This design was run with a modified .lib file in place of the original IHP SG13G2 PDK's. Gate delays, capacitances and power were changed (see the excerpt below), so these are not the results of the original IHP SG13G2. The PDK's .lef, .gds and wire RC files are unchanged.

File: src/rtl/uart_cmd_receive_if.sv
// Handshake bundle between the UART byte source / command FIFO and the
// command receiver. The receiver takes the slave view; the byte source and
// FIFO model take the master view.
`timescale 1ns/1ps
interface uart_cmd_receive_if;
  logic         rx_valid;
  logic [7:0]   rx_data;
  logic         cmd_fifo_full;
  logic         cmd_fifo_wr;
  logic [159:0] cmd_data;
  logic         hdr_err;
  logic         timeout_err;
  logic         overflow_err;
  logic [15:0]  pkt_count;
  logic [7:0]   err_count;

  modport master (
    output rx_valid, rx_data, cmd_fifo_full,
    input  cmd_fifo_wr, cmd_data, hdr_err, timeout_err, overflow_err,
           pkt_count, err_count
  );

  modport slave (
    input  rx_valid, rx_data, cmd_fifo_full,
    output cmd_fifo_wr, cmd_data, hdr_err, timeout_err, overflow_err,
           pkt_count, err_count
  );
endinterface

File: src/rtl/uart_cmd_receive.sv
// Frames the host UART byte stream into 160-bit command words.
// 0xFF header -> 20-byte long packet, 0xAA header -> 4-byte short packet.
// Each complete packet is written as one word into the command FIFO;
// bad headers, inter-byte timeouts and FIFO-full drops are pulsed and counted.
`timescale 1ns/1ps
module uart_cmd_receive #(
  parameter int TIMEOUT_CYCLES = 100000
) (
  input  logic clk,
  input  logic reset_n,
  uart_cmd_receive_if.slave bus
);

  localparam int TMO_W = (TIMEOUT_CYCLES > 2) ? $clog2(TIMEOUT_CYCLES) : 1;
  localparam logic [TMO_W-1:0] TMO_LAST = TMO_W'(TIMEOUT_CYCLES - 1);

  typedef enum logic {S_IDLE, S_COLLECT} state_t;

  state_t         r_state,    w_state_nxt;
  logic [159:0]   r_sr,       w_sr_nxt;
  logic [4:0]     r_rem,      w_rem_nxt;
  logic           r_long,     w_long_nxt;
  logic [TMO_W-1:0] r_tmo,    w_tmo_nxt;
  logic [159:0]   r_cmd_data, w_cmd_data_nxt;
  logic           r_wr,       w_wr;
  logic           r_hdr_err,  w_hdr_err;
  logic           r_to_err,   w_to_err;
  logic           r_ovf_err,  w_ovf_err;
  logic [15:0]    r_pkt_count;
  logic [7:0]     r_err_count;
  logic [159:0]   w_sr_shift;

  assign w_sr_shift = {r_sr[151:0], bus.rx_data};

  // Next-state and next-register computation for the framing FSM
  always_comb begin
    // NOTE: every always_comb output gets a default first, so no path can
    // leave one unassigned and infer a latch.
    w_state_nxt    = r_state;
    w_sr_nxt       = r_sr;
    w_rem_nxt      = r_rem;
    w_long_nxt     = r_long;
    w_tmo_nxt      = r_tmo;
    w_cmd_data_nxt = r_cmd_data;
    w_wr           = 1'b0;
    w_hdr_err      = 1'b0;
    w_to_err       = 1'b0;
    w_ovf_err      = 1'b0;

    case (r_state)
      S_IDLE: begin
        if (bus.rx_valid) begin
          w_tmo_nxt = '0;
          if (bus.rx_data == 8'hFF) begin
            w_sr_nxt    = {152'b0, 8'hFF};
            w_rem_nxt   = 5'd19;
            w_long_nxt  = 1'b1;
            w_state_nxt = S_COLLECT;
          end else if (bus.rx_data == 8'hAA) begin
            w_sr_nxt    = {152'b0, 8'hAA};
            w_rem_nxt   = 5'd3;
            w_long_nxt  = 1'b0;
            w_state_nxt = S_COLLECT;
          end else begin
            w_hdr_err = 1'b1;
          end
        end
      end

      S_COLLECT: begin
        if (bus.rx_valid) begin
          // Header values inside a packet are plain payload.
          w_sr_nxt  = w_sr_shift;
          w_rem_nxt = r_rem - 5'd1;
          w_tmo_nxt = '0;
          if (r_rem == 5'd1) begin
            w_state_nxt = S_IDLE;
            if (!bus.cmd_fifo_full) begin
              w_wr           = 1'b1;
              w_cmd_data_nxt = r_long ? w_sr_shift : {128'b0, w_sr_shift[31:0]};
            end else begin
              w_ovf_err = 1'b1;
            end
          end
        end else if (r_tmo == TMO_LAST) begin
          w_to_err    = 1'b1;
          w_sr_nxt    = '0;
          w_tmo_nxt   = '0;
          w_state_nxt = S_IDLE;
        end else begin
          w_tmo_nxt = r_tmo + 1'b1;
        end
      end

      default: w_state_nxt = S_IDLE;
    endcase
  end

  // State, datapath, strobe and counter registers
  always_ff @(posedge clk or negedge reset_n) begin
    if (!reset_n) begin
      r_state     <= S_IDLE;
      r_sr        <= '0;
      r_rem       <= '0;
      r_long      <= 1'b0;
      r_tmo       <= '0;
      r_cmd_data  <= '0;
      r_wr        <= 1'b0;
      r_hdr_err   <= 1'b0;
      r_to_err    <= 1'b0;
      r_ovf_err   <= 1'b0;
      r_pkt_count <= '0;
      r_err_count <= '0;
    end else begin
      // NOTE: non-blocking assignments here so every register samples the
      // pre-edge values regardless of statement order.
      r_state    <= w_state_nxt;
      r_sr       <= w_sr_nxt;
      r_rem      <= w_rem_nxt;
      r_long     <= w_long_nxt;
      r_tmo      <= w_tmo_nxt;
      r_cmd_data <= w_cmd_data_nxt;
      r_wr       <= w_wr;
      r_hdr_err  <= w_hdr_err;
      r_to_err   <= w_to_err;
      r_ovf_err  <= w_ovf_err;
      if (w_wr) r_pkt_count <= r_pkt_count + 16'd1;
      // Error sources are mutually exclusive, so at most one event per cycle.
      if ((w_hdr_err || w_to_err || w_ovf_err) && (r_err_count != 8'hFF))
        r_err_count <= r_err_count + 8'd1;
    end
  end

  assign bus.cmd_fifo_wr  = r_wr;
  assign bus.cmd_data     = r_cmd_data;
  assign bus.hdr_err      = r_hdr_err;
  assign bus.timeout_err  = r_to_err;
  assign bus.overflow_err = r_ovf_err;
  assign bus.pkt_count    = r_pkt_count;
  assign bus.err_count    = r_err_count;

endmodule

File: src/flat_wrapper.sv
// flat-port wrapper written by rule: the top's interface ports become plain ports
module uart_cmd_receive_flat 
#(
  parameter int TIMEOUT_CYCLES = 100000
)
  (clk, reset_n, bus_rx_valid, bus_rx_data, bus_cmd_fifo_full, bus_cmd_fifo_wr, bus_cmd_data, bus_hdr_err, bus_timeout_err, bus_overflow_err, bus_pkt_count, bus_err_count);
  uart_cmd_receive_if bus_i ();
  input  logic clk;
  input  logic reset_n;
  input wire logic [$bits(bus_i.rx_valid)-1:0] bus_rx_valid;
  input wire logic [$bits(bus_i.rx_data)-1:0] bus_rx_data;
  input wire logic [$bits(bus_i.cmd_fifo_full)-1:0] bus_cmd_fifo_full;
  output wire logic [$bits(bus_i.cmd_fifo_wr)-1:0] bus_cmd_fifo_wr;
  output wire logic [$bits(bus_i.cmd_data)-1:0] bus_cmd_data;
  output wire logic [$bits(bus_i.hdr_err)-1:0] bus_hdr_err;
  output wire logic [$bits(bus_i.timeout_err)-1:0] bus_timeout_err;
  output wire logic [$bits(bus_i.overflow_err)-1:0] bus_overflow_err;
  output wire logic [$bits(bus_i.pkt_count)-1:0] bus_pkt_count;
  output wire logic [$bits(bus_i.err_count)-1:0] bus_err_count;
  assign bus_i.rx_valid = bus_rx_valid;
  assign bus_i.rx_data = bus_rx_data;
  assign bus_i.cmd_fifo_full = bus_cmd_fifo_full;
  assign bus_cmd_fifo_wr = bus_i.cmd_fifo_wr;
  assign bus_cmd_data = bus_i.cmd_data;
  assign bus_hdr_err = bus_i.hdr_err;
  assign bus_timeout_err = bus_i.timeout_err;
  assign bus_overflow_err = bus_i.overflow_err;
  assign bus_pkt_count = bus_i.pkt_count;
  assign bus_err_count = bus_i.err_count;
  uart_cmd_receive #(.TIMEOUT_CYCLES(TIMEOUT_CYCLES)) u_core (.clk(clk), .reset_n(reset_n), .bus(bus_i));
endmodule
File: config.mk
export PLATFORM = ihp-sg13g2
export DESIGN_NAME = uart_cmd_receive_flat
export DESIGN_NICKNAME = d
export VERILOG_FILES = /design/src/rtl/uart_cmd_receive_if.sv /design/src/rtl/uart_cmd_receive.sv /design/src/flat_wrapper.sv
export SDC_FILE = /design/constraint.sdc
export NUM_CORES = 1
export LEC_CHECK = 0
export BUFFER_PORTS_ARGS = -buffer_cell sg13g2_buf_4
export CAP_MARGIN = 30
export CORE_ASPECT_RATIO = 1.75
export CORE_UTILIZATION = 38
export DETAILED_ROUTE_END_ITERATION = 6
export GPL_TIMING_DRIVEN = 0
export LIB_FILES = /design/modified/sg13g2_stdcell_typ_1p20V_25C.lib
export SYNTH_ARGS = -nofsm -noshare
export SYNTH_HDL_FRONTEND = slang
export SYNTH_SLANG_ARGS = --single-unit
export TNS_END_PERCENT = 10
File: constraint.sdc
create_clock -name clk -period 2.4 [get_ports clk]
set_input_delay 0.48 -clock clk [delete_from_list [all_inputs] [get_ports clk]]
set_output_delay 0.48 -clock clk [all_outputs]
set_load 0.02 [all_outputs]
File: ihp-sg13g2_excerpts/config.mk
# From ihp-sg13g2/config.mk (excerpt)
# The design's config.mk overrides what is set with ?=.
export DONT_USE_CELLS += \
sg13g2_lgcp_1 \
sg13g2_sighold \
sg13g2_slgcp_1 \
sg13g2_dfrbp_2
export CORE_MARGIN ?= 17.5
export PLACE_DENSITY ?= 0.65
export MIN_ROUTING_LAYER    ?= Metal2
export MAX_ROUTING_LAYER    ?= Metal5
File: ihp-sg13g2_excerpts/tech.lef
# From ihp-sg13g2/lef/sg13g2_tech.lef (excerpt)
LAYER Metal1
  TYPE ROUTING ;
  DIRECTION HORIZONTAL ;
  PITCH 0.42 ;
  WIDTH 0.16 ;
END Metal1
LAYER Metal2
  TYPE ROUTING ;
  DIRECTION VERTICAL ;
  PITCH 0.48 ;
  WIDTH 0.20 ;
END Metal2
LAYER Metal3
  TYPE ROUTING ;
  DIRECTION HORIZONTAL ;
  PITCH 0.42 ;
  WIDTH 0.20 ;
END Metal3
LAYER Metal4
  TYPE ROUTING ;
  DIRECTION VERTICAL ;
  PITCH 0.48 ;
  WIDTH 0.20 ;
END Metal4
LAYER Metal5
  TYPE ROUTING ;
  DIRECTION HORIZONTAL ;
  PITCH 0.42 ;
  WIDTH 0.20 ;
END Metal5
# From ihp-sg13g2/lef/sg13g2_stdcell.lef (excerpt)
SITE CoreSite
  CLASS CORE ;
  SIZE 0.48 BY 3.78 ;
END CoreSite
File: ihp-sg13g2_excerpts/setRC.tcl
# From ihp-sg13g2/setRC.tcl (excerpt)
# Resistance in kohm and capacitance in pF, per um of wire. Final timing uses extracted values instead.
set_layer_rc -layer Metal2 -resistance 2.53519E-03 -capacitance 1.69121E-04
set_layer_rc -layer Metal3 -resistance 1.54329E-03 -capacitance 1.82832E-04
set_layer_rc -layer Metal4 -resistance 6.31424E-04 -capacitance 1.66454E-04
set_layer_rc -layer Metal5 -resistance 6.84051E-04 -capacitance 8.57431E-05
set_wire_rc -signal -resistance 2.07259E-03 -capacitance 1.73072E-04
set_wire_rc -clock -resistance 2.48603E-03 -capacitance 1.44812E-04
File: ihp-sg13g2_excerpts/modified/cells.lib
/* modified .lib: these are not the original PDK's values */
/* Excerpt of the modified library that the flow read. Cells: for some kinds of gate, the type with
   the most total area after synthesis of run 1. It also covers part of the worst setup path after
   layout of run 1. Some of that path's arcs have their delay table, with only the index points near
   the path's slews and loads. Of an arc's conditions, only those that set its delay on the path are
   kept. Further tables are examples, with their first few index points only. Other cells,
   attributes and tables are omitted. */
/* /design/modified/sg13g2_stdcell_typ_1p20V_25C.lib (modified) */
library (sg13g2_stdcell_typ_1p20V_25C) {
  delay_model : table_lookup;
  capacitive_load_unit (1,pf);
  leakage_power_unit : "1pW";
  time_unit : "1ns";
  voltage_unit : "1V";
  nom_voltage : 1.2;
  power_lut_template (POWER_7x7ds1) {
    variable_1 : input_transition_time;
    variable_2 : total_output_net_capacitance;
  }
  lu_table_template (TIMING_DELAY_7x7ds1) {
    variable_1 : input_net_transition;
    variable_2 : total_output_net_capacitance;
  }
  power_lut_template (passive_POWER_7x1ds1) {
    variable_1 : input_transition_time;
  }
  cell (sg13g2_a22oi_1) {
    area : 10.8486;
    cell_leakage_power : 95.8169;
    pin (Y) {
      direction : "output";
      function : "!((A1*A2)+(B1*B2))";
      max_capacitance : 0.3;
      timing () {
        related_pin : "A1";
        timing_sense : negative_unate;
        timing_type : combinational;
        cell_rise (TIMING_DELAY_7x7ds1) {
          index_1 ("0.0186, 0.0966, 0.174");
          index_2 ("0.001, 0.0234");
          values ( \
            "0.045964, 0.157717", \
            "0.0697238, 0.186028", \
            "0.0838529, 0.209592" \
          );
        }
      }
      internal_power () {
        related_pin : "B2";
        rise_power (POWER_7x7ds1) {
          index_1 ("0.0186, 0.0966, 0.174");
          index_2 ("0.001, 0.0234");
          values ( \
            "0.00309867, 0.00339127", \
            "0.00278157, 0.0031205", \
            "0.00284432, 0.00309726" \
          );
        }
      }
    }
    pin (A1) {
      direction : "input";
      capacitance : 0.00288636;
    }
    pin (A2) {
      direction : "input";
      capacitance : 0.00287899;
    }
    pin (B1) {
      direction : "input";
      capacitance : 0.00282522;
    }
    pin (B2) {
      direction : "input";
      capacitance : 0.00280431;
    }
  }
  cell (sg13g2_and2_1) {
    area : 9.072;
    cell_leakage_power : 64.6767;
    pin (X) {
      direction : "output";
      function : "(A*B)";
      max_capacitance : 0.3;
      timing () {
        related_pin : "A";
        timing_sense : positive_unate;
        timing_type : combinational;
        cell_rise (TIMING_DELAY_7x7ds1) {
          index_1 ("0.0186, 0.0966, 0.174");
          index_2 ("0.001, 0.0234");
          values ( \
            "0.0590048, 0.120223", \
            "0.0876536, 0.149738", \
            "0.106454, 0.169274" \
          );
        }
      }
    }
    pin (A) {
      direction : "input";
      capacitance : 0.00254256;
    }
    pin (B) {
      direction : "input";
      capacitance : 0.00253612;
    }
  }
  cell (sg13g2_buf_1) {
    area : 7.2576;
    cell_leakage_power : 78.3251;
    pin (X) {
      direction : "output";
      function : "A";
      max_capacitance : 0.3;
    }
    pin (A) {
      direction : "input";
      capacitance : 0.00158437;
    }
  }
  cell (sg13g2_buf_4) {
    area : 14.5152;
    pin (X) {
      direction : "output";
      function : "A";
      max_capacitance : 1.2;
      timing () {
        related_pin : "A";
        timing_sense : positive_unate;
        timing_type : combinational;
        cell_rise (TIMING_DELAY_7x7ds1) {
          index_1 ("0.0186, 0.0966, 0.174, 0.3294");
          index_2 ("0.001, 0.0936");
          values ( \
            "0.0637764, 0.131825", \
            "0.101306, 0.170419", \
            "0.127862, 0.199201", \
            "0.167414, 0.243582" \
          );
        }
      }
    }
    pin (A) {
      direction : "input";
      capacitance : 0.00259151;
    }
  }
  cell (sg13g2_dfrbpq_1) {
    area : 48.9888;
    cell_leakage_power : 285.889;
    pin (Q) {
      direction : "output";
      function : "IQ";
      max_capacitance : 0.3;
      timing () {
        related_pin : "CLK";
        timing_sense : non_unate;
        timing_type : rising_edge;
        cell_rise (TIMING_DELAY_7x7ds1) {
          index_1 ("0.0186, 0.0966, 0.174");
          index_2 ("0.001, 0.0234");
          values ( \
            "0.159438, 0.225987", \
            "0.197761, 0.264896", \
            "0.223943, 0.290955" \
          );
        }
      }
    }
    pin (CLK) {
      direction : "input";
      capacitance : 0.00210496;
      internal_power () {
        rise_power (passive_POWER_7x1ds1) {
          index_1 ("0.0186, 0.0966");
          values ( \
            "0.0201052, 0.0194021" \
          );
        }
      }
    }
    pin (D) {
      direction : "input";
      capacitance : 0.00107891;
    }
    pin (RESET_B) {
      direction : "input";
      capacitance : 0.00386586;
    }
    ff (IQ,IQN) {
      clear : "RESET_B'";
      clocked_on : "CLK";
      next_state : "D";
    }
  }
  cell (sg13g2_inv_1) {
    area : 5.4432;
    cell_leakage_power : 31.5016;
    pin (Y) {
      direction : "output";
      function : "!(A)";
      max_capacitance : 0.3;
      timing () {
        related_pin : "A";
        timing_sense : negative_unate;
        timing_type : combinational;
        cell_rise (TIMING_DELAY_7x7ds1) {
          index_1 ("0.0186, 0.0966, 0.174");
          index_2 ("0.001, 0.0234, 0.039");
          values ( \
            "0.0189195, 0.0781051, 0.117886", \
            "0.0366467, 0.117189, 0.158555", \
            "0.0455026, 0.148148, 0.194338" \
          );
        }
      }
      internal_power () {
        related_pin : "A";
        rise_power (POWER_7x7ds1) {
          index_1 ("0.0186, 0.0966, 0.174");
          index_2 ("0.001, 0.0234");
          values ( \
            "0.00160947, 0.00206968", \
            "0.001609, 0.0018135", \
            "0.00180348, 0.00175446" \
          );
        }
      }
    }
    pin (A) {
      direction : "input";
      capacitance : 0.0025807;
    }
  }
  cell (sg13g2_mux2_1) {
    area : 18.144;
    cell_leakage_power : 98.5356;
    pin (X) {
      direction : "output";
      function : "(!S*A0)+(S*A1)";
      max_capacitance : 0.3;
      timing () {
        related_pin : "A0";
        timing_sense : positive_unate;
        timing_type : combinational;
        cell_rise (TIMING_DELAY_7x7ds1) {
          index_1 ("0.0186, 0.0966, 0.174");
          index_2 ("0.001, 0.0234");
          values ( \
            "0.0979808, 0.185564", \
            "0.142025, 0.230021", \
            "0.171996, 0.2611" \
          );
        }
      }
    }
    pin (A0) {
      direction : "input";
      capacitance : 0.00205761;
    }
    pin (A1) {
      direction : "input";
      capacitance : 0.00213461;
    }
    pin (S) {
      direction : "input";
      capacitance : 0.00373723;
    }
  }
  cell (sg13g2_nand2b_1) {
    area : 9.072;
    pin (Y) {
      direction : "output";
      function : "!(!A_N*B)";
      max_capacitance : 0.3;
      timing () {
        related_pin : "B";
        timing_sense : negative_unate;
        timing_type : combinational;
        cell_fall (TIMING_DELAY_7x7ds1) {
          index_1 ("0.0966, 0.174");
          index_2 ("0.001, 0.0234, 0.039");
          values ( \
            "0.0507704, 0.139412, 0.193263", \
            "0.0626035, 0.16503, 0.221564" \
          );
        }
      }
    }
    pin (A_N) {
      direction : "input";
      capacitance : 0.00215249;
    }
    pin (B) {
      direction : "input";
      capacitance : 0.00290436;
    }
  }
  cell (sg13g2_nand3_1) {
    area : 9.072;
    cell_leakage_power : 46.2079;
    pin (Y) {
      direction : "output";
      function : "!(A*B*C)";
      max_capacitance : 0.3;
    }
    pin (A) {
      direction : "input";
      capacitance : 0.00276458;
    }
    pin (B) {
      direction : "input";
      capacitance : 0.00288911;
    }
    pin (C) {
      direction : "input";
      capacitance : 0.00286;
    }
  }
  cell (sg13g2_nor2_1) {
    area : 7.2576;
    cell_leakage_power : 45.6079;
    pin (Y) {
      direction : "output";
      function : "!(A+B)";
      max_capacitance : 0.3;
    }
    pin (A) {
      direction : "input";
      capacitance : 0.00228051;
    }
    pin (B) {
      direction : "input";
      capacitance : 0.00218929;
    }
  }
  cell (sg13g2_nor4_2) {
    area : 21.7728;
    pin (Y) {
      direction : "output";
      function : "!(A+B+C+D)";
      max_capacitance : 0.6;
      timing () {
        related_pin : "D";
        timing_sense : negative_unate;
        timing_type : combinational;
        cell_rise (TIMING_DELAY_7x7ds1) {
          index_1 ("0.0186, 0.0966, 0.174");
          index_2 ("0.001, 0.0468");
          values ( \
            "0.0790777, 0.431691", \
            "0.109902, 0.464224", \
            "0.132601, 0.498902" \
          );
        }
      }
    }
    pin (A) {
      direction : "input";
      capacitance : 0.00431916;
    }
    pin (B) {
      direction : "input";
      capacitance : 0.00428787;
    }
    pin (C) {
      direction : "input";
      capacitance : 0.00425404;
    }
    pin (D) {
      direction : "input";
      capacitance : 0.00415048;
    }
  }
  cell (sg13g2_o21ai_1) {
    area : 9.072;
    cell_leakage_power : 70.9184;
    pin (Y) {
      direction : "output";
      function : "!((A1+A2)*B1)";
      max_capacitance : 0.3;
      timing () {
        related_pin : "B1";
        timing_sense : negative_unate;
        timing_type : combinational;
        when : "(!A1 * A2)";
        cell_rise (TIMING_DELAY_7x7ds1) {
          index_1 ("0.0966, 0.174");
          index_2 ("0.001, 0.0234");
          values ( \
            "0.0569909, 0.167872", \
            "0.071264, 0.209133" \
          );
        }
      }
    }
    pin (A1) {
      direction : "input";
      capacitance : 0.00300068;
    }
    pin (A2) {
      direction : "input";
      capacitance : 0.00297313;
    }
    pin (B1) {
      direction : "input";
      capacitance : 0.00285657;
    }
  }
  cell (sg13g2_or2_1) {
    area : 9.072;
    cell_leakage_power : 45.958;
    pin (X) {
      direction : "output";
      function : "(A+B)";
      max_capacitance : 0.3;
      timing () {
        related_pin : "A";
        timing_sense : positive_unate;
        timing_type : combinational;
        cell_rise (TIMING_DELAY_7x7ds1) {
          index_1 ("0.0186, 0.0966, 0.174");
          index_2 ("0.001, 0.0234");
          values ( \
            "0.0445297, 0.0966494", \
            "0.073889, 0.126422", \
            "0.0928226, 0.146043" \
          );
        }
      }
    }
    pin (A) {
      direction : "input";
      capacitance : 0.00180219;
    }
    pin (B) {
      direction : "input";
      capacitance : 0.0016769;
    }
  }
  cell (sg13g2_xnor2_1) {
    area : 14.5152;
    cell_leakage_power : 83.7498;
    pin (Y) {
      direction : "output";
      function : "!(A^B)";
      max_capacitance : 0.3;
      timing () {
        related_pin : "A";
        timing_sense : non_unate;
        timing_type : combinational;
        cell_rise (TIMING_DELAY_7x7ds1) {
          index_1 ("0.0186, 0.0966, 0.174");
          index_2 ("0.001, 0.0234, 0.039");
          values ( \
            "0.0603797, 0.206921, 0.306745", \
            "0.090951, 0.242627, 0.342856", \
            "0.109942, 0.273467, 0.374562" \
          );
        }
      }
    }
    pin (A) {
      direction : "input";
      capacitance : 0.00505961;
    }
    pin (B) {
      direction : "input";
      capacitance : 0.00457948;
    }
  }
}
Results with the modified .lib:
# [Yosys cells after proc, flatten, opt, wreduce, memory -nomap -nowiden]
# Index checks and enable logic that the tools add are counted.
[word_totals] ramBits=0 n_memories=0 word_cells=75 romBits=0 input_bits=12 latchBits=0 reg_bits=364 output_inout_bits=188
[classes] div_mod_pow=0 n_eq_ne=9 bitwise_logic=2 mul=0 reduce_logical=8 mux=40 n_lt_le_gt_ge=0 shift=0 add_sub_neg=4
[ops] operator="152-bit 2-to-1 mux" count=5
[ops] operator="152-bit case mux with 2 select lines" count=1
[ops] operator="160-bit 2-to-1 mux" count=1
[ops] operator="17-bit 2-to-1 mux" count=3
[ops] operator="17-bit case mux with 2 select lines" count=1
[ops] operator="1-bit 2-to-1 mux" count=23
[ops] operator="5-bit 2-to-1 mux" count=4
[ops] operator="17-bit by 1-bit adder with 17-bit output (second input constant)" count=1
[ops] operator="17-bit equality test (second input constant)" count=1
[ops] operator="16-bit by 1-bit adder with 16-bit output (second input constant)" count=1
[ops] operator="8-bit equality test (second input constant)" count=2
[ops] operator="5-bit case mux with 2 select lines" count=1
[ops] operator="3-bit AND reduction" count=3
[ops] operator="8-bit by 1-bit adder with 8-bit output (second input constant)" count=1
[ops] operator="8-bit != test (second input constant)" count=1
[ops] operator="5-bit by 1-bit equality test with 1-bit output (second input constant)" count=1
[ops] operator="5-bit by 1-bit subtractor with 5-bit output (second input constant)" count=1
[ops] operator="2-bit != test (second input constant)" count=2
[ops] operator="4-bit AND reduction" count=1
[ops] operator="3-bit by 1-bit != test with 1-bit output (second input constant)" count=1
[ops] operator="3-bit != test (second input constant)" count=1
[ops] operator="1-bit logical OR" count=2
[ops] operator="1-bit NOT" count=2
[ops] operator="1-bit case mux with 2 select lines" count=1
[ops] operator="other kinds (2)" count=2

# [Depth between registers and ports, before layout]
# Gate-level depths: netlist of run 1.
[logic_depth] word_depth=8 mapped_depth=10 depth_no_buf=6

# [Least setup slack after synthesis of run 1]
# No wires, ideal clock.
[synth_path] path_type="in2reg" start="in bus_rx_valid" end="reg u_core.r_pkt_count[15], in the netlist u_core.bus.pkt_count[15]" t_arrival_ns=1.373 path_buffers=3 setup_time_ns=0.128 required_time_ns=2.272 setup_slack_ns=0.899 cell_stages=9 cell_sequence="buf_1 -> nand2b_1 -> nor4_2 -> buf_4 -> nand4_1 -> buf_4 -> nor3_2 -> nand4_1 -> xnor2_1"
[synth_via] elab_chain_cells=2
[synth_lines] element="from (decl)" line="flat_wrapper.sv:10" source="input wire logic [$bits(bus_i.rx_valid)-1:0] bus_rx_valid;"
[synth_lines] element="1-bit 2-to-1 mux" line="uart_cmd_receive.sv:71" source="if (bus.rx_valid) begin"
[synth_lines] element="1-bit 2-to-1 mux" line="uart_cmd_receive.sv:50" source="case (r_state)"
[synth_lines] element="to (signal assigned)" line="uart_cmd_receive.sv:127" source="if (w_wr) r_pkt_count <= r_pkt_count + 16'd1;"
[synth_lines] element="to (decl)" line="uart_cmd_receive.sv:29" source="logic [15:0] r_pkt_count;"
# No other way between the ends.
# A chain may end at the register's enable or synchronous reset.

# [Worst setup path in the final report of run 1]
[layout_path] start="in bus_rx_valid" end="reg u_core.r_cmd_data[36], in the netlist u_core.bus.cmd_data[36]"
[layout_via] elab_chain_cells=1
[layout_lines] element="4-bit AND reduction (no line)"
[layout_lines] element="to (signal assigned)" line="uart_cmd_receive.sv:122" source="r_cmd_data <= w_cmd_data_nxt;"
[layout_lines] element="to (decl)" line="uart_cmd_receive.sv:24" source="logic [159:0] r_cmd_data, w_cmd_data_nxt;"
# No other way between the ends.

# [The excerpt's cells in the synthesized netlist of run 1]
[synth_cells_by_type] cell_type="dfrbpq_1" count=364 total_area_um2=17831.9
[synth_cells_by_type] cell_type="a22oi_1" count=150 total_area_um2=1627.3
[synth_cells_by_type] cell_type="inv_1" count=285 total_area_um2=1551.3
[synth_cells_by_type] cell_type="nand3_1" count=146 total_area_um2=1324.5
[synth_cells_by_type] cell_type="o21ai_1" count=144 total_area_um2=1306.4
[synth_cells_by_type] cell_type="mux2_1" count=34 total_area_um2=616.9
[synth_cells_by_type] cell_type="buf_1" count=83 total_area_um2=602.4
[synth_cells_by_type] cell_type="xnor2_1" count=21 total_area_um2=304.8
[synth_cells_by_type] cell_type="nor2_1" count=28 total_area_um2=203.2
[synth_cells_by_type] cell_type="nand2b_1" count=13 total_area_um2=117.9
[synth_cells_by_type] cell_type="and2_1" count=8 total_area_um2=72.6
[synth_cells_by_type] cell_type="buf_4" count=4 total_area_um2=58.1
[synth_cells_by_type] cell_type="nor4_2" count=2 total_area_um2=43.5
[synth_cells_by_type] cell_type="or2_1" count=3 total_area_um2=27.2
[synth_cells_by_type] cell_type="types not in the excerpt (20)" count=116 total_area_um2=1177.5
[synth_cells_by_type] cell_type="total" count=1401 total_area_um2=26865.6

# [Cell delays on the worst setup path of the routed design of run 1]
# Extracted parasitics: loads include the wires, and delays are computed at the effective capacitance, not at the whole load.
[layout_path_start] path_type="in2reg" port_arrival_ns=0.4800
[layout_path_arcs] cell_type="buf_1" pins="A to X" edge_in_out="rise to rise" wire_delay_in_ns=0.0000 input_slew_ns=0.0000 fanout=8 load_pF=0.0388 cell_delay_ns=0.1347
[layout_path_arcs] cell_type="nand2b_1" pins="B to Y" edge_in_out="rise to fall" wire_delay_in_ns=0.0007 input_slew_ns=0.1470 fanout=1 load_pF=0.0066 cell_delay_ns=0.0827
[layout_path_arcs] cell_type="nor4_2" pins="D to Y" edge_in_out="fall to rise" wire_delay_in_ns=0.0001 input_slew_ns=0.0523 fanout=1 load_pF=0.0058 cell_delay_ns=0.1298
[layout_path_arcs] cell_type="buf_4" pins="A to X" edge_in_out="rise to rise" wire_delay_in_ns=0.0001 input_slew_ns=0.1428 fanout=2 load_pF=0.0360 cell_delay_ns=0.1430
[layout_path_arcs] cell_type="buf_1" pins="A to X" edge_in_out="rise to rise" wire_delay_in_ns=0.0012 input_slew_ns=0.0495 fanout=8 load_pF=0.0611 cell_delay_ns=0.2090
[layout_path_arcs] cell_type="buf_1" pins="A to X" edge_in_out="rise to rise" wire_delay_in_ns=0.0030 input_slew_ns=0.2277 fanout=3 load_pF=0.0353 cell_delay_ns=0.1927
[layout_path_arcs] cell_type="buf_1" pins="A to X" edge_in_out="rise to rise" wire_delay_in_ns=0.0004 input_slew_ns=0.1352 fanout=8 load_pF=0.0705 cell_delay_ns=0.2609
[layout_path_arcs] cell_type="buf_1" pins="A to X" edge_in_out="rise to rise" wire_delay_in_ns=0.0011 input_slew_ns=0.2615 fanout=3 load_pF=0.0171 cell_delay_ns=0.1525
[layout_path_arcs] cell_type="buf_1" pins="A to X" edge_in_out="rise to rise" wire_delay_in_ns=0.0003 input_slew_ns=0.0733 fanout=8 load_pF=0.0374 cell_delay_ns=0.1599
[layout_path_arcs] cell_type="nand3_1" pins="C to Y" edge_in_out="rise to fall" wire_delay_in_ns=0.0006 input_slew_ns=0.1419 fanout=1 load_pF=0.0114 cell_delay_ns=0.1334
[layout_path_arcs] cell_type="o21ai_1" pins="B1 to Y" edge_in_out="fall to rise" wire_delay_in_ns=0.0002 input_slew_ns=0.1075 fanout=1 load_pF=0.0036 cell_delay_ns=0.0720
[layout_capture] t_arrival_ns=2.1583 required_time_ns=2.4825 setup_slack_ns=0.3242

Results with the modified .lib:
==> results of run 1 <==
critical path: stages:
cell and delay, ns:
buf_1 0.13, nand2b_1 0.08, nor4_2 0.13, buf_4 0.14
buf_1 0.21, buf_1 0.19, buf_1 0.26, buf_1 0.15
buf_1 0.16, nand3_1 0.13, o21ai_1 0.07
power by group:
group | switching, mW | internal (mW) | total, mW
Sequential | 0.276 | 16.5 | 16.7
Combinational | 0.990 | 1.32 | 2.31
Clock | 1.45 | 5.77 | 7.21
state kept, by name, indices dropped and copies added, names as in the netlist:
register                 flops
u_core.bus.cmd_data        160
u_core.r_sr                152
u_core.r_tmo                17
u_core.bus.pkt_count        16
u_core.bus.err_count         8
u_core.r_rem                 5
u_core.bus.cmd_fifo_wr       1
u_core.bus.hdr_err           1
u_core.bus.overflow_err      1
u_core.bus.timeout_err       1
u_core.r_long                1
u_core.r_state               1
stage by stage:
stage	util (%)	std cells	setup TNS [ns]	hold WS (ns)	setup WS, ns
6_report	47.9	1804	0	0.281	0.324
5_1_grt	47.9	1804	0	0.294	0.154
4_1_cts	47.9	1804	0	0.285	0.314
3_5_place_dp	44.2	1746	0	0.278	0.0514
3_3_place_gp	42.6	1599	-15.76	0.275	-0.169
2_1_floorplan	-	1401	0	0.265	0.899
layer usage:
| layer | vias up | global-route usage (%) | part of all wire [%] | wire [um] |
|---|---|---|---|---|
| Metal3 | 198 | 11.9 | 41 | 23800 |
| Metal5 | - | 0 | 0 | 0 |
| Metal1 | 5762 | - | - | - |
| Metal4 | 0 | 0.238 | 2.8 | 1620 |
| Metal2 | 5193 | 22.3 | 56 | 32700 |
Yosys cell counts (2+ instances only):
| master | instances | area [sq um] |
|---|---|---|
| xnor2_1 | 21 | 305 |
| buf_4 | 4 | 58.1 |
| nand2b_1 | 13 | 118 |
| nor2_2 | 2 | 21.8 |
| nor4_1 | 4 | 43.5 |
| nand2_1 | 35 | 254 |
| inv_1 | 285 | 1550 |
| mux2_1 | 34 | 617 |
| a22oi_1 | 150 | 1630 |
| or2_1 | 3 | 27.2 |
| nor3_1 | 4 | 36.3 |
| and3_1 | 4 | 50.8 |
| nand3_1 | 146 | 1320 |
| buf_2 | 20 | 181 |
| xor2_1 | 13 | 189 |
| and2_1 | 8 | 72.6 |
| and4_1 | 2 | 29.0 |
| o21ai_1 | 144 | 1310 |
| dfrbpq_1 | 364 | 17800 |
| nor4_2 | 2 | 43.5 |
| a21oi_1 | 12 | 109 |
| nor2_1 | 28 | 203 |
| buf_1 | 83 | 602 |
| buf_8 | 2 | 47.2 |
| nor2b_1 | 2 | 18.1 |
| nand4_1 | 8 | 87.1 |
cell families after synthesis:
logic type / synth area share (%)
buf+inv: 9.08
flops: 66.4
compound gates: 11.4
simple gates: 8.98
xor+xnor: 1.84
mux: 2.30
layout make-up:
class / instances / share of cell area, %
inverters: 285 / 4.64
repair buffers: 345 / 11.8
clock inverters: 1 / 0.0326
flip-flops and latches: 364 / 53.4
multi-input cells: 643 / 19.8
clock buffers: 57 / 7.74
plain buffers: 109 / 2.66
placed cells by master (no fill, tap or decap), types with 2 or more instances in the layout:
cell type,netlist,routed
a21oi_1,12,12
a22oi_1,150,150
and2_1,8,8
and3_1,4,4
and4_1,2,2
buf_1,83,230
buf_16,0,57
buf_2,20,20
buf_4,4,202
buf_8,2,2
dfrbpq_1,364,364
inv_1,285,285
mux2_1,34,34
nand2_1,35,35
nand2b_1,13,13
nand3_1,146,146
nand4_1,8,8
nor2_1,28,28
nor2_2,2,2
nor2b_1,2,2
nor3_1,4,4
nor4_1,4,4
nor4_2,2,2
o21ai_1,144,144
or2_1,3,3
xnor2_1,21,21
xor2_1,13,13
path summary, 6_finish.rpt:
path                                                   endpoint  depth (start not counted)  slack [ns]                                  from
hold / removal             u_core.bus.pkt_count[15]$_DFFE_PN0P_                          1        0.28  u_core.bus.pkt_count[15]$_DFFE_PN0P_
setup / recovery            u_core.bus.cmd_data[36]$_DFFE_PN0P_                         11        0.32                          bus_rx_valid
max in group asynchronous   u_core.bus.cmd_data[31]$_DFFE_PN0P_                          6        1.04                               reset_n
min in group asynchronous  u_core.bus.cmd_data[157]$_DFFE_PN0P_                          2        0.64                               reset_n
setup reg to reg            u_core.bus.cmd_data[36]$_DFFE_PN0P_                         11        0.40           u_core.r_rem[3]$_DFFE_PN0P_
hold reg to reg            u_core.bus.pkt_count[15]$_DFFE_PN0P_                          1        0.28  u_core.bus.pkt_count[15]$_DFFE_PN0P_
==> qor.yml, run 1 <==
outcome:
  status: "finished clean"
layout:
  num-nets-final: 1815
  drive_above_1_share_pct: 16.1
  diodes: 0
  nFillCells: 3945
  seqCellArea_sq_um: 17800
  stdcell_area_sq_um: 33400
  syn_to_final_growth_pct: 24.3
  multi_input_area_sq_um: 6600
detailed_routing:
  wl_per_cell_um: 32.2
  finalWirelength_mm: 58.2
  routed_via_density: 6.18
  drt_first_pass_iters: 4
  drt-initial-drc-count: 637
  route.detailed.drc: 0
  vias: 11200
  ant_nets: 0
yosys:
  avgSynthCellArea_sq_um: 19.2
  yosys_warnings: 1
  yosysSeqAreaShare_pct: 66.4
  synth_flop_cell: "dfrbpq_1"
  synthCells: 1401
  synth_seq_cells: 364
  ys_types: 34
  syn_nets: 1413
  syn-cell-area_sq_um: 26900
floorplanning:
  die_y_um: 387
  core_sq_um: 69800
  die_area_sq_um: 91300
  io-pin-count: 200
  rows: 92
  die_w_um: 236
  taps: 0
  start_util_pct: 38.5
sta:
  fin_crit_sh_pct: 86.5
  worstMarginPinSlew_ns: 0.483
  drv_fanout: 0
  setup_viol: 0
  post-route-min-period_ns: 2.08
  rsz0062_at_grt: "false"
  report.final.slew_viol_count: 0
  skew_ns: 0.00681
  slew_headroom_pct: 80.7
  fmax_mhz: 482
  hold_viol_final: 0
grt:
  overflow: 0
  grt_pass1_wl_mm: 86.6
  track_usage_pct: 8.35
  grt_max_degree: 9
  grt_pass1_vias: 11500
  antenna_found_initial: 1
worst_setup_path:
  startpoint_type: "input pin"
  required_ns: 2.48
  crit_type: "in -> reg"
  arrival_ns: 2.16
  path_max_fanout: 8
  endpoint_kind: "flip-flop"
clocking:
  cts_buffers: 55
  cts_root_buf: "buf_16"
  cts_tree: "done"
  holdBufCountCts: 0
  clkLatencyLatePin_ns: 0.23
  cts_resized: 0
  cts_sinks: 364
  cts_setup_buffers: 0
  h-tree-depth: 3
  cts_buffer_depth: 3
  clk_pin_slew_ns: 0.02
run:
  max-cap-violations: 0
place:
  dp_hpwl_mm: 45.5
  gp_congestion: 0.525
  portBuffers: 198
  place_area_sq_um: 30800
power_and_ir_drop:
  peakVddDrop_mv: 16.6
  power_density_nw_per_um2: 786
  p_leak_nw: 1570
  design_power_total_mw: 26.3
worst_hold_path:
  hold_path.class: "reg -> reg"
Note: power is estimated with default switching activity, not from simulation.
==> run 2, diff against run 1 <==
- ABC_AREA: unset -> 1
- CAP_MARGIN: 30 -> 15
Results with the modified .lib:
==> run 2 against run 1 <==
  * Final cell count increased by 8.8%
  * Largest cell class unchanged
  * Flip-flop and latch count unchanged
  * Register-to-register slack about the same
==> qor.yml, run 2 <==
grt:
  grt_pass1_wl_mm: 92.4
  grt_max_degree: 9
  overflow: 0
  antenna_found_initial: 0
  track_usage_pct: 8.61
  grt_pass1_vias: 12300
detailed_routing:
  finalWirelength_mm: 61.0
  routed_via_density: 6.13
  vias: 12000
  wl_per_cell_um: 31.1
  route.detailed.drc: 0
  drt-initial-drc-count: 676
  ant_nets: 0
  drt_first_pass_iters: 5
power_and_ir_drop:
  power_density_nw_per_um2: 730
  p_leak_nw: 1590
  peakVddDrop_mv: 23.5
  design_power_total_mw: 24.7
worst_setup_path:
  startpoint_type: "input pin"
  arrival_ns: 2.27
  required_ns: 2.49
  endpoint_kind: "flip-flop"
  path_max_fanout: 8
  crit_type: "in -> reg"
yosys:
  synthCells: 1557
  avgSynthCellArea_sq_um: 17.6
  synth_seq_cells: 364
  synth_flop_cell: "dfrbpq_1"
  synth.largest_area_cell: "dfrbpq_1"
  ys_types: 27
  synthMostInstantiatedCell: "dfrbpq_1"
  yosysTopAreaCellShare_pct: 65.2
  synthTopCellsByCount: "dfrbpq_1 (364), o21ai_1 (338), inv_1 (270)"
  syn-cell-area_sq_um: 27300
  yosysSeqAreaShare_pct: 65.2
  syn_nets: 1569
  synth.top_cells.by_area: "dfrbpq_1 (65%), o21ai_1 (11%), nand2_1 (6.4%), nand3_1 (5.4%), inv_1 (5.4%)"
  yosys_warnings: 1
sta:
  rsz0062_at_grt: "false"
  setup_viol: 0
  hold_ws_ns: 0.278
  fin_crit_sh_pct: 90.8
  drv_fanout: 0
  fmax_mhz: 459
  post-route-min-period_ns: 2.18
  hold_viol_final: 0
  worstMarginPinSlew_ns: 0.457
  slew_headroom_pct: 81.8
  report.final.slew_viol_count: 0
  skew_ns: 0.00898
clocking:
  clk_pin_slew_ns: 0.02
  holdBufCountCts: 0
  cts_root_buf: "buf_16"
  cts_sinks: 364
  cts_buffers: 55
  cts_resized: 0
  clkLatencyLatePin_ns: 0.23
  h-tree-depth: 3
  cts_buffer_depth: 3
  cts_setup_buffers: 0
  cts_tree: "done"
floorplanning:
  io-pin-count: 200
  rows: 93
  core_sq_um: 71000
  taps: 0
  die_area_sq_um: 92700
  start_util_pct: 38.5
  die_w_um: 238
  die_y_um: 390
layout:
  final_cell_mix: "dfrbpq_1 (364), o21ai_1 (338), inv_1 (270), nand2_1 (243), buf_1 (214)"
  syn_to_final_growth_pct: 24.0
  diodes: 0
  largest_reg_flops: 160
  drive_above_1_share_pct: 15.2
  num-nets-final: 1974
  final_common_cell: "dfrbpq_1"
  nFillCells: 4077
run:
  max-cap-violations: 0
worst_hold_path:
  hold_path.class: "reg -> reg"
outcome:
  status: "finished clean"
place:
  portBuffers: 198
  dp_hpwl_mm: 48.2
  gp_congestion: 0.551
## run 2: metrics by stage
stage | setup TNS (ns) | util (%) | cell area, sq um | setup WS (ns) | std cells
after detailed placement | -0.855 | 44.1 | 31300 | -0.0566 | 1905
after floorplan | 0 | - | 27300 | 1.02 | 1557
after global placement | -10.00 | 42.5 | 30200 | -0.125 | 1755
final | 0 | 47.7 | 33900 | 0.222 | 1963
after CTS | 0 | 47.7 | 33900 | 0.204 | 1963
after global routing | 0 | 47.7 | 33900 | 0.00415 | 1963
## run 2: per-layer routing
layer	up-vias	routed length, um	GRT usage (%)
Metal5	-	0	0
Metal4	0	2360	0.393
Metal3	290	25500	12.6
Metal2	5602	33200	22.5
Metal1	6132	-	-
## run 2: cell families after synthesis
| logic type | Yosys count | synth area share, % |
|---|---|---|
| AO/OA/AOI/OAI | 348 | 11.6 |
| buffers and inverters | 366 | 8.32 |
| AND/OR/NAND/NOR | 458 | 13.7 |
| flip-flops | 364 | 65.2 |
| multiplexers | 1 | 0.0664 |
| XOR/XNOR | 20 | 1.06 |
## run 2: layout make-up
type | count | area (sq um) | share of cell area, %
Buffer | 94 | 791 | 2.33
Timing Repair Buffer | 348 | 3960 | 11.7
Clock inverter | 1 | 10.9 | 0.0321
Sequential cell | 364 | 17800 | 52.6
Clock buffer | 57 | 2590 | 7.63
Multi-Input combinational cell | 827 | 7240 | 21.3
Inverter | 272 | 1480 | 4.38
## run 2: critical path, stage by stage
cell	delay, ns
buf_1	0.13
nand2_1	0.06
buf_1	0.10
buf_1	0.15
inv_1	0.08
nand3_1	0.09
inv_1	0.13
buf_2	0.12
buf_1	0.21
buf_2	0.15
buf_1	0.17
buf_2	0.13
buf_1	0.17
o21ai_1	0.10
## run 2: worst paths after layout
| path | from | cells past startpoint | slack [ns] | endpoint |
|---|---|---|---|---|
| worst max register to register | u_core.r_tmo[0]$_DFFE_PN0P_ | 12 | 0.39 | u_core.r_sr[123]$_DFFE_PN0P_ |
| worst max-delay path | bus_rx_valid | 14 | 0.22 | u_core.bus.cmd_data[46]$_DFFE_PN0P_ |
| worst min register to register | u_core.r_sr[10]$_DFFE_PN0P_ | 2 | 0.28 | u_core.r_sr[18]$_DFFE_PN0P_ |
| max in group asynchronous | reset_n | 5 | 1.01 | u_core.r_sr[58]$_DFFE_PN0P_ |
| min in group asynchronous | reset_n | 3 | 0.70 | u_core.r_sr[15]$_DFFE_PN0P_ |
| worst min-delay path | u_core.r_sr[10]$_DFFE_PN0P_ | 2 | 0.28 | u_core.r_sr[18]$_DFFE_PN0P_ |
## run 2: report_power, final
group / switching (mW) / internal, mW / total [mW]
Clock: 1.46 / 5.77 / 7.23
Sequential: 0.172 / 15.7 / 15.8
Combinational: 0.786 / 0.877 / 1.66
Total: 2.42 / 22.3 / 24.7
==> run 3, diff against run 2 <==
- BUFFER_PORTS_ARGS: -buffer_cell sg13g2_buf_4 -> -buffer_cell sg13g2_buf_2
- GPL_ROUTABILITY_DRIVEN: unset -> 0
Results with the modified .lib:
==> run 3 against run 2 <==
  * Sequential power about the same
  * Utilization is 1.5 points lower
  * Sequential share of layout area is 1.7 points higher
  * Global-route usage barely moved
  * Via count shrank 0.79%
  * First-iteration DRC count is 6.2% higher
  * Worst hold slack gained 0.0019 ns
  * Clock power barely moved
  * Count of clock-buffer cells in the layout unchanged
  * Setup slack gained 0.023 ns
  * Routed wire length about the same
  * Final area down 3.2%
  * Largest cell class unchanged
  * Highest routed layer unchanged
==> qor.yml, run 3 (synthesis gave the netlist of run 2 again) <==
worst_setup_path:
  path_max_fanout: 8
  r2r_end: "u_core.r_sr[94]$_DFFE_PN0P_"
  worstPathCellList: "buf_1 -> nand2_1 -> buf_1 -> buf_1 -> inv_1 -> nand3_1 -> inv_1 -> buf_2 -> buf_1 -> buf_1 -> buf_2 -> buf_1 -> o21ai_1"
  arrival_ns: 2.25
  critPathMaxStageDelay_ns: 0.26
  endpoint_kind: "flip-flop"
  crit_slowest_cell: "buf_1"
  crit_path_frequent_cell: "buf_1"
  startpoint_type: "input pin"
  regToRegStartpoint: "u_core.r_tmo[0]$_DFFE_PN0P_"
  crit_type: "in -> reg"
  reg2reg_slack_ns: 0.42
  ff2ff_path_depth: 12
  required_ns: 2.49
sta:
  fin_crit_sh_pct: 89.8
  worstMarginPinSlew_ns: 0.400
  slew_headroom_pct: 84.0
  hold_viol_final: 0
  post-route-min-period_ns: 2.16
  report.final.slew_viol_count: 0
  setup_viol: 0
  fmax_mhz: 464
  hold_ws_ns: 0.280
  rsz0062_at_grt: "false"
  tns_ns: 0
  skew_ns: 0.00866
  drv_fanout: 0
clocking:
  cts_setup_buffers: 0
  cts_sinks: 364
  clk_pin_slew_ns: 0.02
  h-tree-depth: 3
  cts_buffer_depth: 3
  cts_root_buf: "buf_16"
  clkLatencyLatePin_ns: 0.23
  holdBufCountCts: 0
  cts_buffers: 55
  cts_tree: "done"
  cts_resized: 0
floorplanning:
  die_area_sq_um: 92700
  start_util_pct: 38.5
  rows: 93
  die_y_um: 390
  taps: 0
  die_w_um: 238
  io-pin-count: 200
  core_sq_um: 71000
detailed_routing:
  drt_first_pass_iters: 7
  drt-initial-drc-count: 718
  wl_metal3_mm: 25.2
  route.detailed.drc: 0
  routed_via_density: 6.08
  dr_wl_metal4_mm: 2.45
  ant_nets: 0
  vias: 11900
  drt-metal2-wl_mm: 33.4
  finalWirelength_mm: 61.0
  wl_per_cell_um: 31.1
grt:
  grt_pass1_vias: 12400
  track_usage_pct: 8.57
  antenna_found_initial: 0
  grt_pass1_wl_mm: 91.8
  overflow: 0
  grt_max_degree: 9
power_and_ir_drop:
  power_density_nw_per_um2: 747
  peakVddDrop_mv: 12.2
  p_leak_nw: 1620
worst_hold_path:
  hp-start: "u_core.r_sr[14]$_DFFE_PN0P_"
  min_path_cells: 2
  hold_path.class: "reg -> reg"
  holdPathEnd: "u_core.r_sr[22]$_DFFE_PN0P_"
place:
  portBuffers: 198
  dp_hpwl_mm: 48.0
run:
  max-cap-violations: 0
layout:
  final_common_cell: "dfrbpq_1"
  num-nets-final: 1973
  drive_above_1_share_pct: 15.2
  final_cell_mix: "dfrbpq_1 (364), o21ai_1 (338), inv_1 (270), nand2_1 (243), buf_2 (218)"
  syn_to_final_growth_pct: 20.0
  nFillCells: 4118
  diodes: 0
  largest_reg_flops: 160
outcome:
  status: "finished clean"
[run 3: how the worst max path moves through the flow]
stage / from / end / slack, ns / cells past startpoint
floorplan: bus_rx_valid / u_core.bus.pkt_count[4]$_DFFE_PN0P_ / 1.02 / 10
global placement: reset_n / u_core.bus.err_count[6]$_DFFE_PN0P_ / -1.56 / 1
detailed placement: bus_rx_valid / u_core.bus.cmd_data[146]$_DFFE_PN0P_ / -0.04 / 13
CTS: bus_rx_valid / u_core.bus.cmd_data[150]$_DFFE_PN0P_ / 0.23 / 13
global route: bus_rx_valid / u_core.bus.cmd_data[45]$_DFFE_PN0P_ / 0.03 / 14
finish: bus_rx_valid / u_core.bus.cmd_data[150]$_DFFE_PN0P_ / 0.24 / 13
[run 3: area by class of cell]
| class | count | area, sq um | share of cell area, % |
|---|---|---|---|
| flip-flops and latches | 364 | 17800 | 54.3 |
| inverters | 272 | 1480 | 4.52 |
| multi-input cells | 827 | 7240 | 22.1 |
| plain buffers | 94 | 791 | 2.41 |
| repair buffers | 347 | 2880 | 8.77 |
| clock buffers | 57 | 2590 | 7.88 |
| clock inverters | 1 | 10.9 | 0.0332 |
[run 3: metrics by stage]
step                      utilization, %  total power [mW]  worst slack [ns]  instance area (sq um)  instances
after floorplan                        -              16.7              1.02                  27300       1557
after global routing                46.2              24.9            0.0337                  32800       1962
final                               46.2              24.5             0.245                  32800       1962
after CTS                           46.2              24.6             0.230                  32800       1962
after detailed placement            42.5              17.4           -0.0375                  30200       1904
after global placement              41.0              17.4             -1.56                  29100       1755
[run 3: layer usage]
metal | global-route usage, % | share of wire, % | up-vias
Metal1 | - | - | 6116
Metal2 | 22.6 | 55 | 5509
Metal3 | 12.4 | 41 | 304
Metal4 | 0.416 | 4.0 | 0
Metal5 | 0 | 0 | -
[run 3: where the power goes]
part | total, mW | switching (mW) | internal [mW]
clock | 7.20 | 1.44 | 5.77
sequential | 15.8 | 0.168 | 15.7
combinational | 1.46 | 0.791 | 0.666
total | 24.5 | 2.40 | 22.1
[run 3: worst max-delay path, delay by kind of cell]
family                 cells  cell delay (ns)
and+or+nand+nor            2             0.16
buffers and inverters     10             1.48
AOI/OAI and AO/OA          1             0.12
